`src/rtl/sc_phase_pkg.sv`:
```
// Shared types and helpers for the two-phase switched-capacitor clock controller.
// Holds the FSM state encoding, latched mode encodings and the channel rotation search.
package sc_phase_pkg;

    localparam int MAX_CH   = 32;
    localparam int MAX_CH_W = $clog2(MAX_CH);

    typedef enum logic [2:0] {
        IDLE,
        PH1,
        DEAD_A,
        PH2,
        DEAD_B,
        DONE
    } phase_state_t;

    localparam logic [1:0] MODE_CONT  = 2'd0;
    localparam logic [1:0] MODE_BURST = 2'd1;
    localparam logic [1:0] MODE_ILV   = 2'd2;

    // Next set bit strictly after cur, wrapping at nch-1; returns cur when no other bit is set.
    function automatic int unsigned next_set_bit(input logic [MAX_CH-1:0] mask,
                                                 input int unsigned cur,
                                                 input int unsigned nch);
        int unsigned idx;
        int unsigned res;
        logic        found;
        res   = cur;
        found = 1'b0;
        for (int unsigned k = 1; k <= MAX_CH; k++) begin
            if (!found && k <= nch) begin
                idx = cur + k;
                if (idx >= nch) begin
                    idx = idx - nch;
                end
                if (mask[idx[MAX_CH_W-1:0]]) begin
                    res   = idx;
                    found = 1'b1;
                end
            end
        end
        return res;
    endfunction

endpackage

```
`src/rtl/sc_phase_timer.sv`:
```
// Loadable down-counter shared by the phase and dead-time intervals.
// The next count is exported so the controller can register its outputs one cycle ahead.
module sc_phase_timer
    import sc_phase_pkg::*;
#(
    parameter int W = 8
) (
    input  logic         clk,
    input  logic         rst_n,
    input  logic         load,
    input  logic [W-1:0] load_val,
    output logic [W-1:0] count_nxt,
    output logic         tc
);

    logic [W-1:0] count_q;

    always_comb begin
        count_nxt = count_q;
        if (load) begin
            count_nxt = load_val;
        end else if (count_q != '0) begin
            count_nxt = count_q - 1'b1;
        end
    end

    always_ff @(posedge clk or negedge rst_n) begin
        if (!rst_n) begin
            count_q <= '0;
        end else begin
            count_q <= count_nxt;
        end
    end

    assign tc = (count_q == '0);

endmodule

```
`src/rtl/sc_phase_ctrl.sv`:
```
// Non-overlapping two-phase clock and switch controller for multi-channel SC filter arrays.
// Every output is a flop loaded from the decoded next state so the switch drivers never see glitches.
module sc_phase_ctrl
    import sc_phase_pkg::*;
#(
    parameter int NCH     = 4,
    parameter int CNT_W   = 8,
    parameter int DEAD_W  = 4,
    parameter int BURST_W = 8,
    localparam int CH_W   = (NCH > 1) ? $clog2(NCH) : 1
) (
    input  logic               clk,
    input  logic               rst_n,
    input  logic               start,
    input  logic               stop,
    input  logic [1:0]         mode,
    input  logic [CNT_W-1:0]   half_len,
    input  logic [DEAD_W-1:0]  dead_len,
    input  logic [BURST_W-1:0] burst_n,
    input  logic [NCH-1:0]     ch_mask,
    input  logic               az_req,
    output logic               busy,
    output logic               done,
    output logic [NCH-1:0]     phi1,
    output logic [NCH-1:0]     phi1d,
    output logic [NCH-1:0]     phi2,
    output logic [NCH-1:0]     phi2d,
    output logic               az,
    output logic               sample_stb,
    output logic [CH_W-1:0]    ch_idx
);

    localparam int TW = (CNT_W > DEAD_W) ? CNT_W : DEAD_W;
    localparam int SW = BURST_W + 1;

    phase_state_t       state_q, state_d;
    logic [1:0]         mode_q, mode_d;
    logic [CNT_W-1:0]   half_q, half_d, h_in;
    logic [DEAD_W-1:0]  dead_q, dead_d;
    logic [BURST_W-1:0] burst_q, burst_d;
    logic [NCH-1:0]     mask_q, mask_d;
    logic               azreq_q, azreq_d;
    logic               first_q, first_d;
    logic               stop_q, stop_d;
    logic [SW-1:0]      scnt_q, scnt_d;
    logic [CH_W-1:0]    ch_d;
    logic               load;
    logic [TW-1:0]      load_val;
    logic [TW-1:0]      cnt_nxt;
    logic               tc;

    logic               busy_d, done_d, az_d, stb_d;
    logic [NCH-1:0]     vec, phi1_d, phi1d_d, phi2_d, phi2d_d;

    sc_phase_timer #(.W(TW)) u_timer (
        .clk       (clk),
        .rst_n     (rst_n),
        .load      (load),
        .load_val  (load_val),
        .count_nxt (cnt_nxt),
        .tc        (tc)
    );

    // A zero half_len would leave no room for phi1 inside phi1d, so H is held at 2 minimum.
    assign h_in = (half_len == '0) ? CNT_W'(1) : half_len;

    always_comb begin
        state_d  = state_q;
        load     = 1'b0;
        load_val = TW'(half_q);
        mode_d   = mode_q;
        half_d   = half_q;
        dead_d   = dead_q;
        burst_d  = burst_q;
        mask_d   = mask_q;
        azreq_d  = azreq_q;
        first_d  = first_q;
        scnt_d   = scnt_q;
        ch_d     = ch_idx;
        stop_d   = (state_q == IDLE) ? 1'b0 : (stop_q | stop);
        case (state_q)
            IDLE: begin
                if (start && ch_mask != '0) begin
                    state_d  = PH1;
                    load     = 1'b1;
                    load_val = TW'(h_in);
                    mode_d   = (mode == 2'd3) ? MODE_CONT : mode;
                    half_d   = h_in;
                    dead_d   = dead_len;
                    burst_d  = burst_n;
                    mask_d   = ch_mask;
                    azreq_d  = az_req;
                    first_d  = 1'b1;
                    scnt_d   = '0;
                    ch_d     = (mode == MODE_ILV)
                             ? CH_W'(next_set_bit(MAX_CH'(ch_mask), NCH - 1, NCH))
                             : '0;
                end
            end
            PH1: begin
                if (tc) begin
                    state_d  = DEAD_A;
                    load     = 1'b1;
                    load_val = TW'(dead_q);
                    first_d  = 1'b0;
                end
            end
            DEAD_A: begin
                if (tc) begin
                    state_d = PH2;
                    load    = 1'b1;
                end
            end
            PH2: begin
                if (tc) begin
                    state_d  = DEAD_B;
                    load     = 1'b1;
                    load_val = TW'(dead_q);
                    scnt_d   = scnt_q + 1'b1;
                end
            end
            DEAD_B: begin
                if (tc) begin
                    if (stop_d || (mode_q == MODE_BURST && scnt_q == SW'(burst_q) + 1'b1)) begin
                        state_d = DONE;
                    end else begin
                        state_d = PH1;
                        load    = 1'b1;
                        if (mode_q == MODE_ILV) begin
                            ch_d = CH_W'(next_set_bit(MAX_CH'(mask_q), 32'(ch_idx), NCH));
                        end
                    end
                end
            end
            DONE: begin
                state_d = IDLE;
            end
            default: begin
                state_d = IDLE;
            end
        endcase
        if (state_d == IDLE) begin
            ch_d = '0;
        end
    end

    // Outputs are decoded from the state and count about to be registered, so they line up with the FSM.
    always_comb begin
        vec     = (mode_d == MODE_ILV) ? (NCH'(1) << ch_d) : mask_d;
        busy_d  = (state_d != IDLE);
        done_d  = (state_d == DONE);
        stb_d   = (state_q == PH2) && (state_d == DEAD_B);
        phi1_d  = '0;
        phi1d_d = '0;
        phi2_d  = '0;
        phi2d_d = '0;
        if (state_d == PH1) begin
            phi1d_d = vec;
            phi1_d  = (cnt_nxt != '0) ? vec : '0;
        end
        if (state_d == PH2) begin
            phi2d_d = vec;
            phi2_d  = (cnt_nxt != '0) ? vec : '0;
        end
        az_d = azreq_d && first_d && (state_d == PH1);
    end

    always_ff @(posedge clk or negedge rst_n) begin
        if (!rst_n) begin
            state_q    <= IDLE;
            mode_q     <= MODE_CONT;
            half_q     <= '0;
            dead_q     <= '0;
            burst_q    <= '0;
            mask_q     <= '0;
            azreq_q    <= 1'b0;
            first_q    <= 1'b0;
            stop_q     <= 1'b0;
            scnt_q     <= '0;
            ch_idx     <= '0;
            busy       <= 1'b0;
            done       <= 1'b0;
            az         <= 1'b0;
            sample_stb <= 1'b0;
            phi1       <= '0;
            phi1d      <= '0;
            phi2       <= '0;
            phi2d      <= '0;
        end else begin
            state_q    <= state_d;
            mode_q     <= mode_d;
            half_q     <= half_d;
            dead_q     <= dead_d;
            burst_q    <= burst_d;
            mask_q     <= mask_d;
            azreq_q    <= azreq_d;
            first_q    <= first_d;
            stop_q     <= stop_d;
            scnt_q     <= scnt_d;
            ch_idx     <= ch_d;
            busy       <= busy_d;
            done       <= done_d;
            az         <= az_d;
            sample_stb <= stb_d;
            phi1       <= phi1_d;
            phi1d      <= phi1d_d;
            phi2       <= phi2_d;
            phi2d      <= phi2d_d;
        end
    end

endmodule

```
`config.mk`:
```
export PLATFORM = asap7
export DESIGN_NAME = sc_phase_ctrl
export DESIGN_NICKNAME = d
export VERILOG_FILES = /design/src/rtl/sc_phase_pkg.sv /design/src/rtl/sc_phase_timer.sv /design/src/rtl/sc_phase_ctrl.sv
export SDC_FILE = /design/constraint.sdc
export NUM_CORES = 1
export LEC_CHECK = 0
export BUFFER_PORTS_ARGS = -buffer_cell BUFx4_ASAP7_75t_R
export CAP_MARGIN = 20
export CORE_MARGIN = 2
export CORE_UTILIZATION = 49
export CORNER = TC
export DETAILED_ROUTE_END_ITERATION = 10
export PLACE_DENSITY = 0.68
export SLEW_MARGIN = 20
export SYNTH_ARGS = -nofsm -noshare
export SYNTH_HDL_FRONTEND = slang
export SYNTH_SLANG_ARGS = --single-unit
```
`constraint.sdc`:
```
# times in ps, capacitances in fF
create_clock -name clk -period 675 [get_ports clk]
set_clock_uncertainty 20 [all_clocks]
set_input_delay 33.75 -clock clk [delete_from_list [all_inputs] [get_ports clk]]
set_output_delay 33.75 -clock clk [all_outputs]
set_load 3 [all_outputs]
```
* After elaboration in Yosys (flattened, before gate mapping)
Cells that the tools add are included. W data, S select, Z words.
Operators by class: add/subtract/negate cells 11, multipliers 0, div/mod/pow operators 0, magnitude comparators 8, equality and inequality tests 16, shifts and indexed selects 1, mux-type cells 118, bitwise gates (word level) 1, reduce and logical (&&, ||, !) cells 19
Operators by type and width (number):
- $mux W5 | 23
- $mux W2 | 23
- $mux W1 | 41
- $mux W8 | 5
- $mux W4 | 8
- $lt A5 B6 Y1 const B | 4
- $bmux W1 S5 | 4
- $mux W3 | 6
- $mux W9 | 2
- $pmux W9 S2 | 1
- $logic_not A8 Y1 | 2
- $pmux W8 S2 | 1
- $reduce_bool A8 Y1 | 2
- $pmux W3 S5 | 1
- $sub A3 B3 Y4 const B | 3
- $add A8 B1 Y9 const B | 1
- $add A9 B1 Y9 const B | 1
- $eq A3 B2 Y1 const B | 3
- $eq A3 B3 Y1 const B | 3
- $eq A9 B9 Y1 | 1
- $ge A3 B3 Y1 const B | 3
- $eq A2 B2 Y1 const B | 4
- $sub A8 B1 Y8 const B | 1
- $add A2 B2 Y3 const B | 2
- other kinds (23) | 29
Word-level totals: flip-flop bits (word level) 71, latch bits 0, bits in writable memories 0, memory bits (read-only) 0, input port bits 31, memories kept 0

* Depth between registers and ports, before layout
Gate-level depths: netlist (run 1).
word-level depth 58, mapped depth 11

* By module
A second synthesis (run 1) with hierarchy kept.
Second synthesis, totals: cells, all modules 409, area, all modules 58.087 um^2
Modules (own cells, without submodules):
- sc_phase_ctrl | times used 1, cells an instance 366, area each 50.972 um^2, sequential area each 23.882 um^2
- sc_phase_timer | times used 1, cells an instance 43, area each 7.115 um^2, sequential area each 3.033 um^2

* Least setup slack after synthesis (run 1)
Ideal clock, no wire load.
kind reg2reg, from register burst_q[1], to register phi1[3], setup time 22.5 ps, data arrival time 386.4 ps, required time 632.5 ps, path slack 246.0 ps, stages on the path, launching flop included 11, period minus slack after synthesis 429.0 ps, path through DFFASRHQNx1 OR4x1 BUFx3 OA33x2 OA211x2 AND5x2 OA21x2 OR3x1 BUFx3 OR3x2 NOR2x1
On the way: word-level cells in the longest chain between the ends 13, elaborated cells on any way between the ends 22
RTL lines:
- start: declaration | RTL line sc_phase_ctrl.sv:40 | logic [BURST_W-1:0] burst_q, burst_d;
- start signal: assignment | RTL line sc_phase_ctrl.sv:194 | burst_q <= burst_d;
- $add A8 B1 Y9 * | RTL line sc_phase_ctrl.sv:124 | if (stop_d || (mode_q == MODE_BURST && scnt_q == SW'(burst_q) + 1'b1)) begin
- $eq A9 B9 Y1 * | RTL line sc_phase_ctrl.sv:124
- $logic_and A1 B1 Y1 * | RTL line sc_phase_ctrl.sv:124
- $logic_or A1 B1 Y1 * | RTL line sc_phase_ctrl.sv:124
- $mux W3 | RTL line sc_phase_ctrl.sv:124
- $mux W3 | RTL line sc_phase_ctrl.sv:123 | if (tc) begin
- $pmux W3 S5 | RTL line sc_phase_ctrl.sv:81 | case (state_q)
- $logic_not A3 Y1 | RTL line sc_phase_ctrl.sv:142 | if (state_d == IDLE) begin
- $mux W2 | RTL line sc_phase_ctrl.sv:142
- $shl A1 B2 Y4 | RTL line sc_phase_ctrl.sv:149 | vec = (mode_d == MODE_ILV) ? (NCH'(1) << ch_d) : mask_d;
- $mux W4 | RTL line sc_phase_ctrl.sv:149
- $mux W4 | RTL line sc_phase_ctrl.sv:159 | phi1_d = (cnt_nxt != '0) ? vec : '0;
- $mux W4 * | RTL line sc_phase_ctrl.sv:157 | if (state_d == PH1) begin
- named net phi1_d[3] | RTL line sc_phase_ctrl.sv:53 | logic [NCH-1:0] vec, phi1_d, phi1d_d, phi2_d, phi2d_d;
- end signal: assignment | RTL line sc_phase_ctrl.sv:205 | phi1 <= phi1_d;
- end: declaration | RTL line sc_phase_ctrl.sv:24 | output logic [NCH-1:0] phi1,
Mark *: on every way through the listed nets, which the timed path passes. The rest lies on a longest branch. A chain may end at the register's enable or synchronous reset.

* Worst setup path in the final report (run 1)
from register state_q[2], to register phi2[3]
On the way: word-level cells in the longest chain between the ends 12, elaborated cells on any way between the ends 35
RTL lines:
- start: declaration | RTL line sc_phase_ctrl.sv:36 | phase_state_t state_q, state_d;
- start signal: assignment | RTL line sc_phase_ctrl.sv:190 | state_q <= state_d;
- $logic_not A3 Y1 | RTL line sc_phase_ctrl.sv:80, sc_phase_ctrl.sv:81
- $mux W1 | RTL line sc_phase_ctrl.sv:80 | stop_d = (state_q == IDLE) ? 1'b0 : (stop_q | stop);
- $logic_or A1 B1 Y1 | RTL line sc_phase_ctrl.sv:124
- $mux W3 | RTL line sc_phase_ctrl.sv:124
- $mux W3 | RTL line sc_phase_ctrl.sv:123
- $pmux W3 S5 | RTL line sc_phase_ctrl.sv:81
- $logic_not A3 Y1 | RTL line sc_phase_ctrl.sv:142
- $mux W2 | RTL line sc_phase_ctrl.sv:142
- $shl A1 B2 Y4 | RTL line sc_phase_ctrl.sv:149
- $mux W4 | RTL line sc_phase_ctrl.sv:149
- $mux W4 | RTL line sc_phase_ctrl.sv:163 | phi2_d = (cnt_nxt != '0) ? vec : '0;
- $mux W4 * | RTL line sc_phase_ctrl.sv:161 | if (state_d == PH2) begin
- named net phi2_d[3] | RTL line sc_phase_ctrl.sv:53
- end signal: assignment | RTL line sc_phase_ctrl.sv:207 | phi2 <= phi2_d;
- end: declaration | RTL line sc_phase_ctrl.sv:26 | output logic [NCH-1:0] phi2,
Marks and branches as above.

==> summary.txt, run 1 <==
============================================================================================
Worst supply voltage drop on vdd ..............................................    0.00393 V
Area inside the core boundary .................................................     120 um^2
Final net count ...............................................................          619
Global-route wire length before repair ........................................      1.97 mm
Row count .....................................................................           40
Instance count on the critical path ...........................................            9
Category of the critical setup timing path .................................... flip-flop to flip-flop
Share of synthesized registers carrying an async set or reset .................         100%
Origin of the critical flop-to-flop path ......................................   state_q[2]
Cell types with the largest area share after synthesis ........................ DFFASRHQNx1_ASAP7_75t_R (44%), NOR2x1_ASAP7_75t_R (5.0%), AO21x1_ASAP7_75t_R (4.5%)
Startpoint of the worst hold path .............................................      mode[0]
Antenna violation net count after detailed routing ............................            0
Number of distinct standard cells referenced by the synthesized netlist .......           42
CTS clk-pin slew, worst paths .................................................        24 ps
Hold slack final ..............................................................      2.56 ps
Post-Route WL .................................................................      1.23 mm
Diodes inserted ...............................................................            0
Number of fill cells in the layout ............................................          662
Congestion Overflow GR ........................................................            0
Cell count of the worst hold path .............................................            4
Remaining routing DRC violations ..............................................            0
Via count of the first global-routing pass ....................................         4071
First element of the critical path ............................................   state_q[2]
Count of final hold-check violations ..........................................            0
Effective utilization at floorplan ............................................        50.8%
Number of H-tree levels .......................................................            3
Post-detailed-route via-to-cell ratio .........................................         6.59
Crit path launch type .........................................................    flip-flop
Fraction of the mapped netlist area in compound gates .........................        19.3%
Most frequent cell on the critical path ....................................... NOR2x1_ASAP7_75t_R
Summed negative setup slack over all endpoints ................................         0 ps
Port buffer count .............................................................           52
Period Utilization, post-route ................................................        77.3%
Largest net degree at the start of global routing .............................           66
Power density normalized to cell area ......................................... 8690 mW/mm^2
Die width .....................................................................      15.1 um
Number of cell instances on the worst register-to-register path ...............            9
Multi-input logic area ........................................................    29.5 um^2
Y dimension of the die ........................................................      15.1 um
Die ar. .......................................................................     229 um^2
Routed WL per cell ............................................................      1.84 um
CP Data Required Time .........................................................       713 ps
Slew margin rel. ..............................................................        36.4%
HPWL after DPL ................................................................       920 um
Largest delay contributor family on the critical path ......................... simple AND/OR/NAND/NOR gates
CTS Sinks .....................................................................           71
Max Slew Vio Count ............................................................            0
Max_cap viols .................................................................            0
Endpoint class of the critical path ...........................................    flip-flop
Basic-gate share of the synthesized area counting and, or, nand and nor cells .        26.2%
Clock buffers created by TritonCTS ............................................            9
Standby leakage power .........................................................      51.8 nW
TritonCTS clock tree ..........................................................        built
Synthesized area divided by synthesized cell count ............................   0.141 um^2
Cell count after synthesis ....................................................          430
Root buffer selected by CTS ................................................... BUFx4_ASAP7_75t_R
Post-synth top area cell ...................................................... DFFASRHQNx1_ASAP7_75t_R
Area share of the largest cell type after synthesis ...........................        44.3%
Fraction of final layout cells sized beyond drive strength 1 ..................        34.8%
RSZ-0062 raised after global routing ..........................................        false
DRT iter0 DRCs ................................................................          159
Endpoints failing setup .......................................................            0
Routed via count ..............................................................         4427
Dominant combinational cell family by area after synthesis .................... simple AND/OR/NAND/NOR gates
Final GP Congestion ...........................................................        0.565
Area growth from synthesis to layout ..........................................        22.9%
Arrival time reported for the critical path endpoint ..........................       560 ps
Number of ports placed on the die boundary ....................................           53
Post-CTS setup buffer count ...................................................            0
Post-synthesis adder-cell area fraction .......................................           0%
Xor-xnor portion of the synthesized cell area .................................        2.90%
Number of buffers inserted by hold repair at cts ..............................           43
Number of flip-flops and latches in the synthesized netlist ...................           71
Most instantiated flip-flop cell in the synthesis netlist ..................... DFFASRHQNx1_ASAP7_75t_R
Slew of the pin with the lowest slew margin ...................................       204 ps
Cell Area, Synth ..............................................................    60.8 um^2
Final critical-path required period ...........................................       522 ps
Total global routing track utilization ........................................        6.53%
Maximum fanout encountered on the critical timing path ........................           29
Crit path max-delay cell type ................................................. DFFASRHQNx1_ASAP7_75t_R
Worst hold path class ......................................................... input port to flip-flop
Share of synthesized area occupied by flip-flops and latches ..................        44.3%
Clock Tree Buf Depth ..........................................................            2
Router iterations before antenna repair .......................................            4
Max incr delay on CP ..........................................................       103 ps
Total buffers and inverters traversed by the critical path ....................            1
Max Clock Freq ................................................................     1920 MHz
Quantity of gates resized following cts .......................................            0
Skew-Pair Late Insertion Delay ................................................        64 ps
Synthesis warning total .......................................................            1
Area of all sequential standard cells .........................................    26.9 um^2
Critical path, cell by cell ................................................... AND3x1, AND3x2, BUFx3, NOR2x1, AOI22x1, OA211x2, AND5x1, OR3x1, NOR2x1
Run status .................................................................... complete, no violations
============================================================================================
[cells in the mapped netlist, types with 2 or more instances]
| cell type | instances |
|---|---|
| INVx2_ASAP7_75t_R | 2 |
| NOR2x1_ASAP7_75t_R | 35 |
| OA31x2_ASAP7_75t_R | 4 |
| NOR3x1_ASAP7_75t_R | 2 |
| XOR2x2_ASAP7_75t_R | 6 |
| AOI22x1_ASAP7_75t_R | 2 |
| XNOR2x2_ASAP7_75t_R | 5 |
| AND5x1_ASAP7_75t_R | 5 |
| NAND2x1_ASAP7_75t_R | 25 |
| BUFx2_ASAP7_75t_R | 11 |
| NAND3x1_ASAP7_75t_R | 3 |
| INVx1_ASAP7_75t_R | 55 |
| BUFx3_ASAP7_75t_R | 6 |
| OR4x1_ASAP7_75t_R | 9 |
| DFFASRHQNx1_ASAP7_75t_R | 71 |
| OA21x2_ASAP7_75t_R | 20 |
| OR2x2_ASAP7_75t_R | 12 |
| AND5x2_ASAP7_75t_R | 2 |
| OAI21x1_ASAP7_75t_R | 15 |
| OA211x2_ASAP7_75t_R | 15 |
| AND3x1_ASAP7_75t_R | 23 |
| AND4x1_ASAP7_75t_R | 12 |
| OR3x1_ASAP7_75t_R | 13 |
| AND2x2_ASAP7_75t_R | 19 |
| BUFx6f_ASAP7_75t_R | 3 |
| AO21x1_ASAP7_75t_R | 31 |
| AOI21x1_ASAP7_75t_R | 9 |
[final cells by class]
type | instances | share of cell area, %
tie cells | 71 | 4.16
multi-input cells | 280 | 39.5
repair buffers | 97 | 11.5
clock buffers | 11 | 1.78
flip-flops and latches | 71 | 36.0
well taps | 80 | 3.12
inverters | 58 | 3.48
clock inverters | 4 | 0.449
[worst reg2reg max path, stage by stage, from the launching register on]
cell	delay [ps]
DFFASRHQNx1_ASAP7_75t_R	103
AND3x1_ASAP7_75t_R	70
AND3x2_ASAP7_75t_R	92
BUFx3_ASAP7_75t_R	59
NOR2x1_ASAP7_75t_R	23
AOI22x1_ASAP7_75t_R	21
OA211x2_ASAP7_75t_R	30
AND5x1_ASAP7_75t_R	45
OR3x1_ASAP7_75t_R	34
NOR2x1_ASAP7_75t_R	18
[placed cells by master, fill, tap and decap left out, types with 2 or more instances in the layout]
cell                     instances
INVx2_ASAP7_75t_R                2
OA31x2_ASAP7_75t_R               4
TIEHIx1_ASAP7_75t_R             71
DFFASRHQNx1_ASAP7_75t_R         71
XOR2x2_ASAP7_75t_R               6
BUFx10_ASAP7_75t_R               2
BUFx4_ASAP7_75t_R               61
INVx1_ASAP7_75t_R               55
AND5x2_ASAP7_75t_R               2
BUFx2_ASAP7_75t_R               44
NOR2x1_ASAP7_75t_R              35
AND3x1_ASAP7_75t_R              23
AND2x2_ASAP7_75t_R              19
AOI22x1_ASAP7_75t_R              2
AOI21x1_ASAP7_75t_R              9
OR4x1_ASAP7_75t_R                9
OAI21x1_ASAP7_75t_R             15
NAND3x1_ASAP7_75t_R              3
XNOR2x2_ASAP7_75t_R              5
OR2x2_ASAP7_75t_R               12
NAND2x1_ASAP7_75t_R             25
NOR3x1_ASAP7_75t_R               2
AO21x1_ASAP7_75t_R              31
INVx3_ASAP7_75t_R                3
AND5x1_ASAP7_75t_R               5
OA21x2_ASAP7_75t_R              20
AND4x1_ASAP7_75t_R              12
OR3x1_ASAP7_75t_R               13
OA211x2_ASAP7_75t_R             15
[cells by family after synthesis]
kind of cell,Yosys count
flops,71
other cells,1
compound gates,104
simple gates,165
buf+inv,78
xor+xnor,11
[registers in the layout, summed over array words and instances (netlist names)]
register	flops
scnt_q	9
stop_q	1
state_q	3
sample_stb	1
busy	1
mask_q	4
done	1
mode_q	2
u_timer.count_q	8
phi2	4
first_q	1
phi2d	4
phi1	4
azreq_q	1
burst_q	8
ch_idx	2
dead_q	4
az	1
half_q	8
phi1d	4
[metrics by stage]
stage | cells | setup slack [ps] | area [um^2] | total power, W | utilization (%)
CTS | 671 | 158 | 74.6 | 0.000651 | 62.4
finish | 672 | 153 | 74.7 | 0.000649 | 62.5
global route | 672 | 141 | 74.7 | 0.000674 | 62.5
global placement | 613 | 172 | 69.8 | 0.000560 | 58.4
detailed placement | 613 | 164 | 69.8 | 0.000563 | 58.4
floorplan | 500 | 246 | 63.8 | 0.000510 | -
[worst paths after layout]
check	to	slack [ps]
max	phi2[3]	153
min	mode_q[1]	3
max reg2reg	phi2[3]	153
min reg2reg	first_q	37
max in group asynchronous	mask_q[2]	545
min in group asynchronous	burst_q[0]	12
[routing by layer]
metal  track usage (%)  wire length, um
M7                   0                0
M6                   0                0
M5                1.77               35
M4                2.45              110
M3                13.1              605
M2                14.6              482
[power breakdown]
part / internal, W / leakage, nW / switching (W)
registers: 0.000181 / 11.7 / 0.0000506
clock network: 0.0000391 / 2.07 / 0.0000460
logic: 0.000163 / 38.0 / 0.000169
Note: power is estimated with default switching activity, not from simulation.
==> run 2, diff against run 1 <==
--- a/config.mk
+++ b/config.mk
@@ -11,7 +11,7 @@
 export CORE_UTILIZATION = 49
 export CORNER = TC
 export DETAILED_ROUTE_END_ITERATION = 10
-export PLACE_DENSITY = 0.68
+export PLACE_DENSITY = 0.71
 export SLEW_MARGIN = 20
 export SYNTH_ARGS = -nofsm -noshare
 export SYNTH_HDL_FRONTEND = slang
==> constraint.sdc (replaced) <==
# times in ps, capacitances in fF
create_clock -name clk -period 447 [get_ports clk]
set_clock_uncertainty 20 [all_clocks]
set_input_delay 22.35 -clock clk [delete_from_list [all_inputs] [get_ports clk]]
set_output_delay 22.35 -clock clk [all_outputs]
set_load 3 [all_outputs]
==> summary.txt, run 2 (synthesis gave the netlist of run 1 again) <==
==================================================================================
Flip-flop count of the largest register, all copies and words added .            9   unchanged
Internal power ......................................................   0.000601 W   +57%
Final critical-path required period .................................       429 ps   -92.8 ps
Clock network fraction of design power ..............................        11.5%   -1.6 points
Number of cell instances on the worst register-to-register path .....            8   -1
Post-CTS setup buffer count .........................................            0   unchanged
Multi-input logic area ..............................................    29.5 um^2   unchanged
Maximum fanout encountered on the critical timing path ..............           10   -66%
Arrival time reported for the critical path endpoint ................       452 ps   -108 ps
TritonCTS clock tree ................................................        built
Endpoints failing setup .............................................            0   unchanged
Flop-to-flop setup slack ............................................        18 ps   -135 ps
Clock buffers created by TritonCTS ..................................            9   unchanged
Effective utilization at floorplan ..................................        50.8%   unchanged
Area growth from synthesis to layout ................................        26.7%
Remaining routing DRC violations ....................................            0   unchanged
Die width ...........................................................      15.1 um   unchanged
Diodes inserted .....................................................            0   unchanged
Total global routing track utilization ..............................        6.72%   +0.19 points
Highest-count cells in the layout ignoring fill and taps ............ DFFASRHQNx1_ASAP7_75t_R (71), TIEHIx1_ASAP7_75t_R (71), BUFx4_ASAP7_75t_R (61), BUFx2_ASAP7_75t_R (58), INVx1_ASAP7_75t_R (55)
Skew-Pair Late Insertion Delay ......................................        63 ps   about the same
Crit path launch type ...............................................    flip-flop
Standby leakage power ...............................................      55.0 nW   +6.2%
Final net count .....................................................          649   +4.8%
CTS clk-pin slew, worst paths .......................................        24 ps   about the same
Post-Route WL .......................................................      1.27 mm   +2.5%
Number of H-tree levels .............................................            3   unchanged
Post-detailed-route via-to-cell ratio ...............................         6.60   +0.14%
Number of buffers inserted by hold repair at cts ....................           55   +28%
Area inside the core boundary .......................................     120 um^2   unchanged
Max_cap viols .......................................................            0   unchanged
Max Clock Freq ......................................................     2330 MHz   +22%
Share of power burned in registers ..................................        33.6%   -2.1 points
Global-route wire length before repair ..............................      2.06 mm   +4.3%
Area of placed instances ............................................    71.3 um^2   +2.1%
Final GP Congestion .................................................        0.592   +4.7%
Root buffer selected by CTS ......................................... BUFx4_ASAP7_75t_R
Count of final hold-check violations ................................            0   unchanged
Area of all placed cells without fillers ............................    77.0 um^2   +3.1%
Port buffer count ...................................................           52   unchanged
Endpoint class of the critical path .................................    flip-flop
Number of fill cells in the layout ..................................          666   +0.60%
HPWL after DPL ......................................................       968 um   +5.2%
Switching power of the nets .........................................   0.000405 W   +52%
Period Utilization, post-route ......................................        96.0%   +19 points
Antenna violation net count after detailed routing ..................            0   unchanged
CTS Sinks ...........................................................           71   unchanged
Slew of the pin with the lowest slew margin .........................       107 ps   -96.5 ps
Row count ...........................................................           40   unchanged
Clock Tree Buf Depth ................................................            2   unchanged
Routed WL per cell ..................................................      1.80 um   -1.9%
Power density normalized to cell area ............................... 13100 mW/mm^2   +50%
Part of the power in combinational logic ............................        54.9%   +3.8 points
DRT iter0 DRCs ......................................................          122   -23%
Congestion Overflow GR ..............................................            0   unchanged
Switching part of the total power ...................................        40.3%   -0.67 points
Slew margin rel. ....................................................        66.5%   +30 points
Worst supply voltage drop on vdd ....................................    0.00661 V   +68%
Summed negative setup slack over all endpoints ......................         0 ps   unchanged
Y dimension of the die ..............................................      15.1 um   unchanged
Via count of the first global-routing pass ..........................         4366   +7.2%
Die ar. .............................................................     229 um^2   unchanged
Number of ports placed on the die boundary ..........................           53   unchanged
Top reg by flops ....................................................       scnt_q
RSZ-0062 raised after global routing ................................        false
Run status .......................................................... complete, no violations
Worst hold path class ............................................... input port to asynchronous set/reset pin
Max Slew Vio Count ..................................................            0   unchanged
Largest net degree at the start of global routing ...................           72   +9.1%
Category of the critical setup timing path .......................... flip-flop to flip-flop
Router iterations before antenna repair .............................            4   unchanged
Routed via count ....................................................         4631   +4.6%
CP Data Required Time ...............................................       470 ps   -243 ps
Fraction of final layout cells sized beyond drive strength 1 ........        37.9%   +3.1 points
Area of all sequential standard cells ...............................    26.9 um^2   unchanged
==================================================================================
run 2: changes by cell type in the layout (fill, tap and decap cells not counted):
cell	delta
BUFx3_ASAP7_75t_R	+17
BUFx8_ASAP7_75t_R	+2
BUFx2_ASAP7_75t_R	+14
INVx5_ASAP7_75t_R	-1
BUFx10_ASAP7_75t_R	-2
run 2: final timing paths:
path                                    start          to
max                        u_timer.count_q[3]     phi2[1]
min                                     rst_n    phi2d[3]
max reg2reg                u_timer.count_q[3]     phi2[1]
min reg2reg                         half_q[6]   half_q[6]
max in group asynchronous               rst_n  burst_q[0]
min in group clk                   ch_mask[3]   mask_q[3]
run 2: routing by layer:
metal	up-vias	wire, um	global-route usage (%)
M1	1768	-	-
M7	-	0	0
M5	0	36	1.84
M2	2552	466	14.8
M3	279	635	13.9
M6	0	0	0
M4	32	126	2.23
run 2: worst max-delay path, stage by stage, from the launching register on:
cell and delay (ps):
DFFASRHQNx1_ASAP7_75t_R 74, AND5x2_ASAP7_75t_R 60, AND3x1_ASAP7_75t_R 61, NAND2x1_ASAP7_75t_R 30, OA21x2_ASAP7_75t_R 34, OA211x2_ASAP7_75t_R 36
AND5x1_ASAP7_75t_R 28, OR3x1_ASAP7_75t_R 45, NOR2x1_ASAP7_75t_R 16
run 2: power groups by stage:
stage / combinational (W) / sequential, W / clock (W)
5_1_grt: 0.000579 / 0.000344 / 0.000122
4_1_cts: 0.000553 / 0.000339 / 0.000117
6_report: 0.000552 / 0.000338 / 0.000115
3_3_place_gp: 0.000527 / 0.000342 / 0
3_5_place_dp: 0.000532 / 0.000344 / 0
2_1_floorplan: 0.000435 / 0.000335 / 0
run 2: final cells by class:
cell class | count | area share (%)
inverters | 58 | 3.37
tie cells | 71 | 4.03
multi-input cells | 280 | 38.3
clock buffers | 12 | 1.61
flip-flops and latches | 71 | 34.9
clock inverters | 3 | 0.303
well taps | 80 | 3.03
repair buffers | 127 | 14.5
run 2: per-stage QoR:
step           util, %  hold slack [ps]  setup WS [ps]  total power, W  instances
4_1_cts           64.3          0.00492           21.9         0.00101        700
2_1_floorplan        -            -18.8           18.0        0.000770        500
3_5_place_dp      59.6             34.9           21.1        0.000875        630
6_report          64.4             2.02           18.0         0.00101        702
3_3_place_gp      59.6             34.6           28.1        0.000869        630
5_1_grt           64.4           0.0197           9.92         0.00105        702
==> run 3, diff against run 2 <==
--- a/config.mk
+++ b/config.mk
@@ -7,7 +7,6 @@
 export LEC_CHECK = 0
 export BUFFER_PORTS_ARGS = -buffer_cell BUFx4_ASAP7_75t_R
 export CAP_MARGIN = 20
-export CORE_MARGIN = 2
 export CORE_UTILIZATION = 49
 export CORNER = TC
 export DETAILED_ROUTE_END_ITERATION = 10
==> summary.txt, run 3 (synthesis gave the netlist of run 1 again) <==
==================================================================================
Max Slew Vio Count ..................................................            0   unchanged
Final critical-path required period .................................       424 ps   -4.98 ps
Skew-Pair Late Insertion Delay ......................................        63 ps   about the same
RSZ-0062 raised after global routing ................................        false
Final GP Congestion .................................................        0.585   -1.2%
Router iterations before antenna repair .............................            4   unchanged
Remaining routing DRC violations ....................................            0   unchanged
Routed WL per cell ..................................................      1.75 um   -2.7%
Fraction of final layout cells sized beyond drive strength 1 ........        38.0%   +0.10 points
Top reg by flops ....................................................       scnt_q
Category of the critical setup timing path .......................... flip-flop to flip-flop
Worst supply voltage drop on vdd ....................................    0.00601 V   -9.1%
Post-detailed-route via-to-cell ratio ...............................         6.50   -1.4%
Arrival time reported for the critical path endpoint ................       448 ps   -3 ps
Via count of the first global-routing pass ..........................         4234   -3.0%
Post-CTS setup buffer count .........................................            0   unchanged
Clock buffers created by TritonCTS ..................................            9   unchanged
Period Utilization, post-route ......................................        94.8%   -1.1 points
Endpoint class of the critical path .................................    flip-flop
Slew margin rel. ....................................................        58.3%   -8.2 points
Antenna violation net count after detailed routing ..................            0   unchanged
CTS Sinks ...........................................................           71   unchanged
Clock Tree Buf Depth ................................................            2   unchanged
Standby leakage power ...............................................      55.5 nW   +0.92%
Number of ports placed on the die boundary ..........................           53   unchanged
Number of H-tree levels .............................................            3   unchanged
Die ar. .............................................................     173 um^2   -25%
CTS clk-pin slew, worst paths .......................................        23 ps   about the same
Power density normalized to cell area ............................... 13100 mW/mm^2   +0.55%
Summed negative setup slack over all endpoints ......................         0 ps   unchanged
Diodes inserted .....................................................            0   unchanged
TritonCTS clock tree ................................................        built
Flip-flop count of the largest register, all copies and words added .            9   unchanged
Effective utilization at floorplan ..................................        50.8%   unchanged
Max_cap viols .......................................................            0   unchanged
Largest net degree at the start of global routing ...................           72   unchanged
Row count ...........................................................           40   unchanged
Worst hold path class ............................................... input port to flip-flop
Y dimension of the die ..............................................      13.1 um   -13%
Run status .......................................................... complete, no violations
Endpoints failing setup .............................................            0   unchanged
Crit path launch type ...............................................    flip-flop
Grt M2 use ..........................................................        21.1%   +6.4 points
Root buffer selected by CTS ......................................... BUFx4_ASAP7_75t_R
Maximum fanout encountered on the critical timing path ..............           10   unchanged
Post-Route WL .......................................................      1.23 mm   -2.6%
GR M3 Demand/Resource ...............................................        17.6%   +3.7 points
Die width ...........................................................      13.1 um   -13%
Count of final hold-check violations ................................            0   unchanged
CP Data Required Time ...............................................       471 ps   +2 ps
Max Clock Freq ......................................................     2360 MHz   +1.2%
Total global routing track utilization ..............................        8.88%   +2.2 points
Area inside the core boundary .......................................     120 um^2   unchanged
HPWL after DPL ......................................................       916 um   -5.4%
Final net count .....................................................          650   +0.15%
Global-route wire length before repair ..............................      2.05 mm   -0.58%
Highest-count cells in the layout ignoring fill and taps ............ DFFASRHQNx1_ASAP7_75t_R (71), TIEHIx1_ASAP7_75t_R (71), BUFx4_ASAP7_75t_R (61), BUFx2_ASAP7_75t_R (60), INVx1_ASAP7_75t_R (55)
Most utilized layer in the global route result ......................           M2
Routed via count ....................................................         4572   -1.3%
Hold slack final ....................................................      2.45 ps   +0.435 ps
Port buffer count ...................................................           52   unchanged
Slew of the pin with the lowest slew margin .........................       133 ps   +26.2 ps
M4 Usage GRT ........................................................        2.46%   +0.23 points
DRT iter0 DRCs ......................................................           75   -39%
Area growth from synthesis to layout ................................        27.2%
Total power .........................................................    0.00101 W   +0.91%
Congestion Overflow GR ..............................................            0   unchanged
==================================================================================
run 3: power breakdown:
group          internal, W  switching (W)  leakage [nW]  total (W)
clock network    0.0000645      0.0000664          2.11   0.000131
registers         0.000274      0.0000685          11.7   0.000342
logic             0.000271       0.000271          41.7   0.000542
total             0.000609       0.000405          55.5    0.00101
run 3: final cells by class:
class	instances	area, um^2
fill	639	42.3
multi-input combinational	280	29.5
sequential	71	26.9
timing repair buffer	128	11.2
tie	71	3.11
inverter	58	2.60
tap	80	2.33
clock buffer	13	1.55
clock inverter	2	0.160
run 3: final timing paths:
check / start / end / slack [ps] / depth (start not counted)
hold / removal: half_len[7] / half_q[7] / 2 / 4
setup / recovery: u_timer.count_q[1] / phi2[3] / 23 / 8
max in group asynchronous: rst_n / scnt_q[4] / 349 / 5
hold reg to reg: first_q / first_q / 37 / 1
setup reg to reg: u_timer.count_q[1] / phi2[3] / 23 / 8
min in group asynchronous: rst_n / phi2d[3] / 10 / 5
run 3: stage by stage:
stage	util [%]	worst slack (ps)	std cells	cell area, um^2
3_3_place_gp	59.5	33.6	628	71.1
5_1_grt	64.7	12.9	703	77.3
2_1_floorplan	-	18.0	500	63.8
6_report	64.7	23.0	703	77.3
3_5_place_dp	59.5	27.7	628	71.1
4_1_cts	64.4	25.8	699	77.0
run 3: timing repair:
action,CTS,global route
setup endpoints to repair,0,0
endpoints found under the hold margin,99,4
hold buffers,56,4
run 3: critical path: stages, from the launching register on:
cell	delay, ps
DFFASRHQNx1_ASAP7_75t_R	76
AND5x2_ASAP7_75t_R	59
AND3x1_ASAP7_75t_R	59
NAND2x1_ASAP7_75t_R	30
OA21x2_ASAP7_75t_R	33
OA211x2_ASAP7_75t_R	35
AND5x1_ASAP7_75t_R	28
OR3x1_ASAP7_75t_R	45
NOR2x1_ASAP7_75t_R	17
run 3: metal layers:
metal / wire length, um / vias up / part of all wire [%]
M5: 30 / 0 / 2.4
M4: 107 / 37 / 8.7
M7: 0 / - / 0
M6: 0 / 0 / 0
M2: 473 / 2507 / 38
M1: - / 1770 / -
M3: 620 / 258 / 50
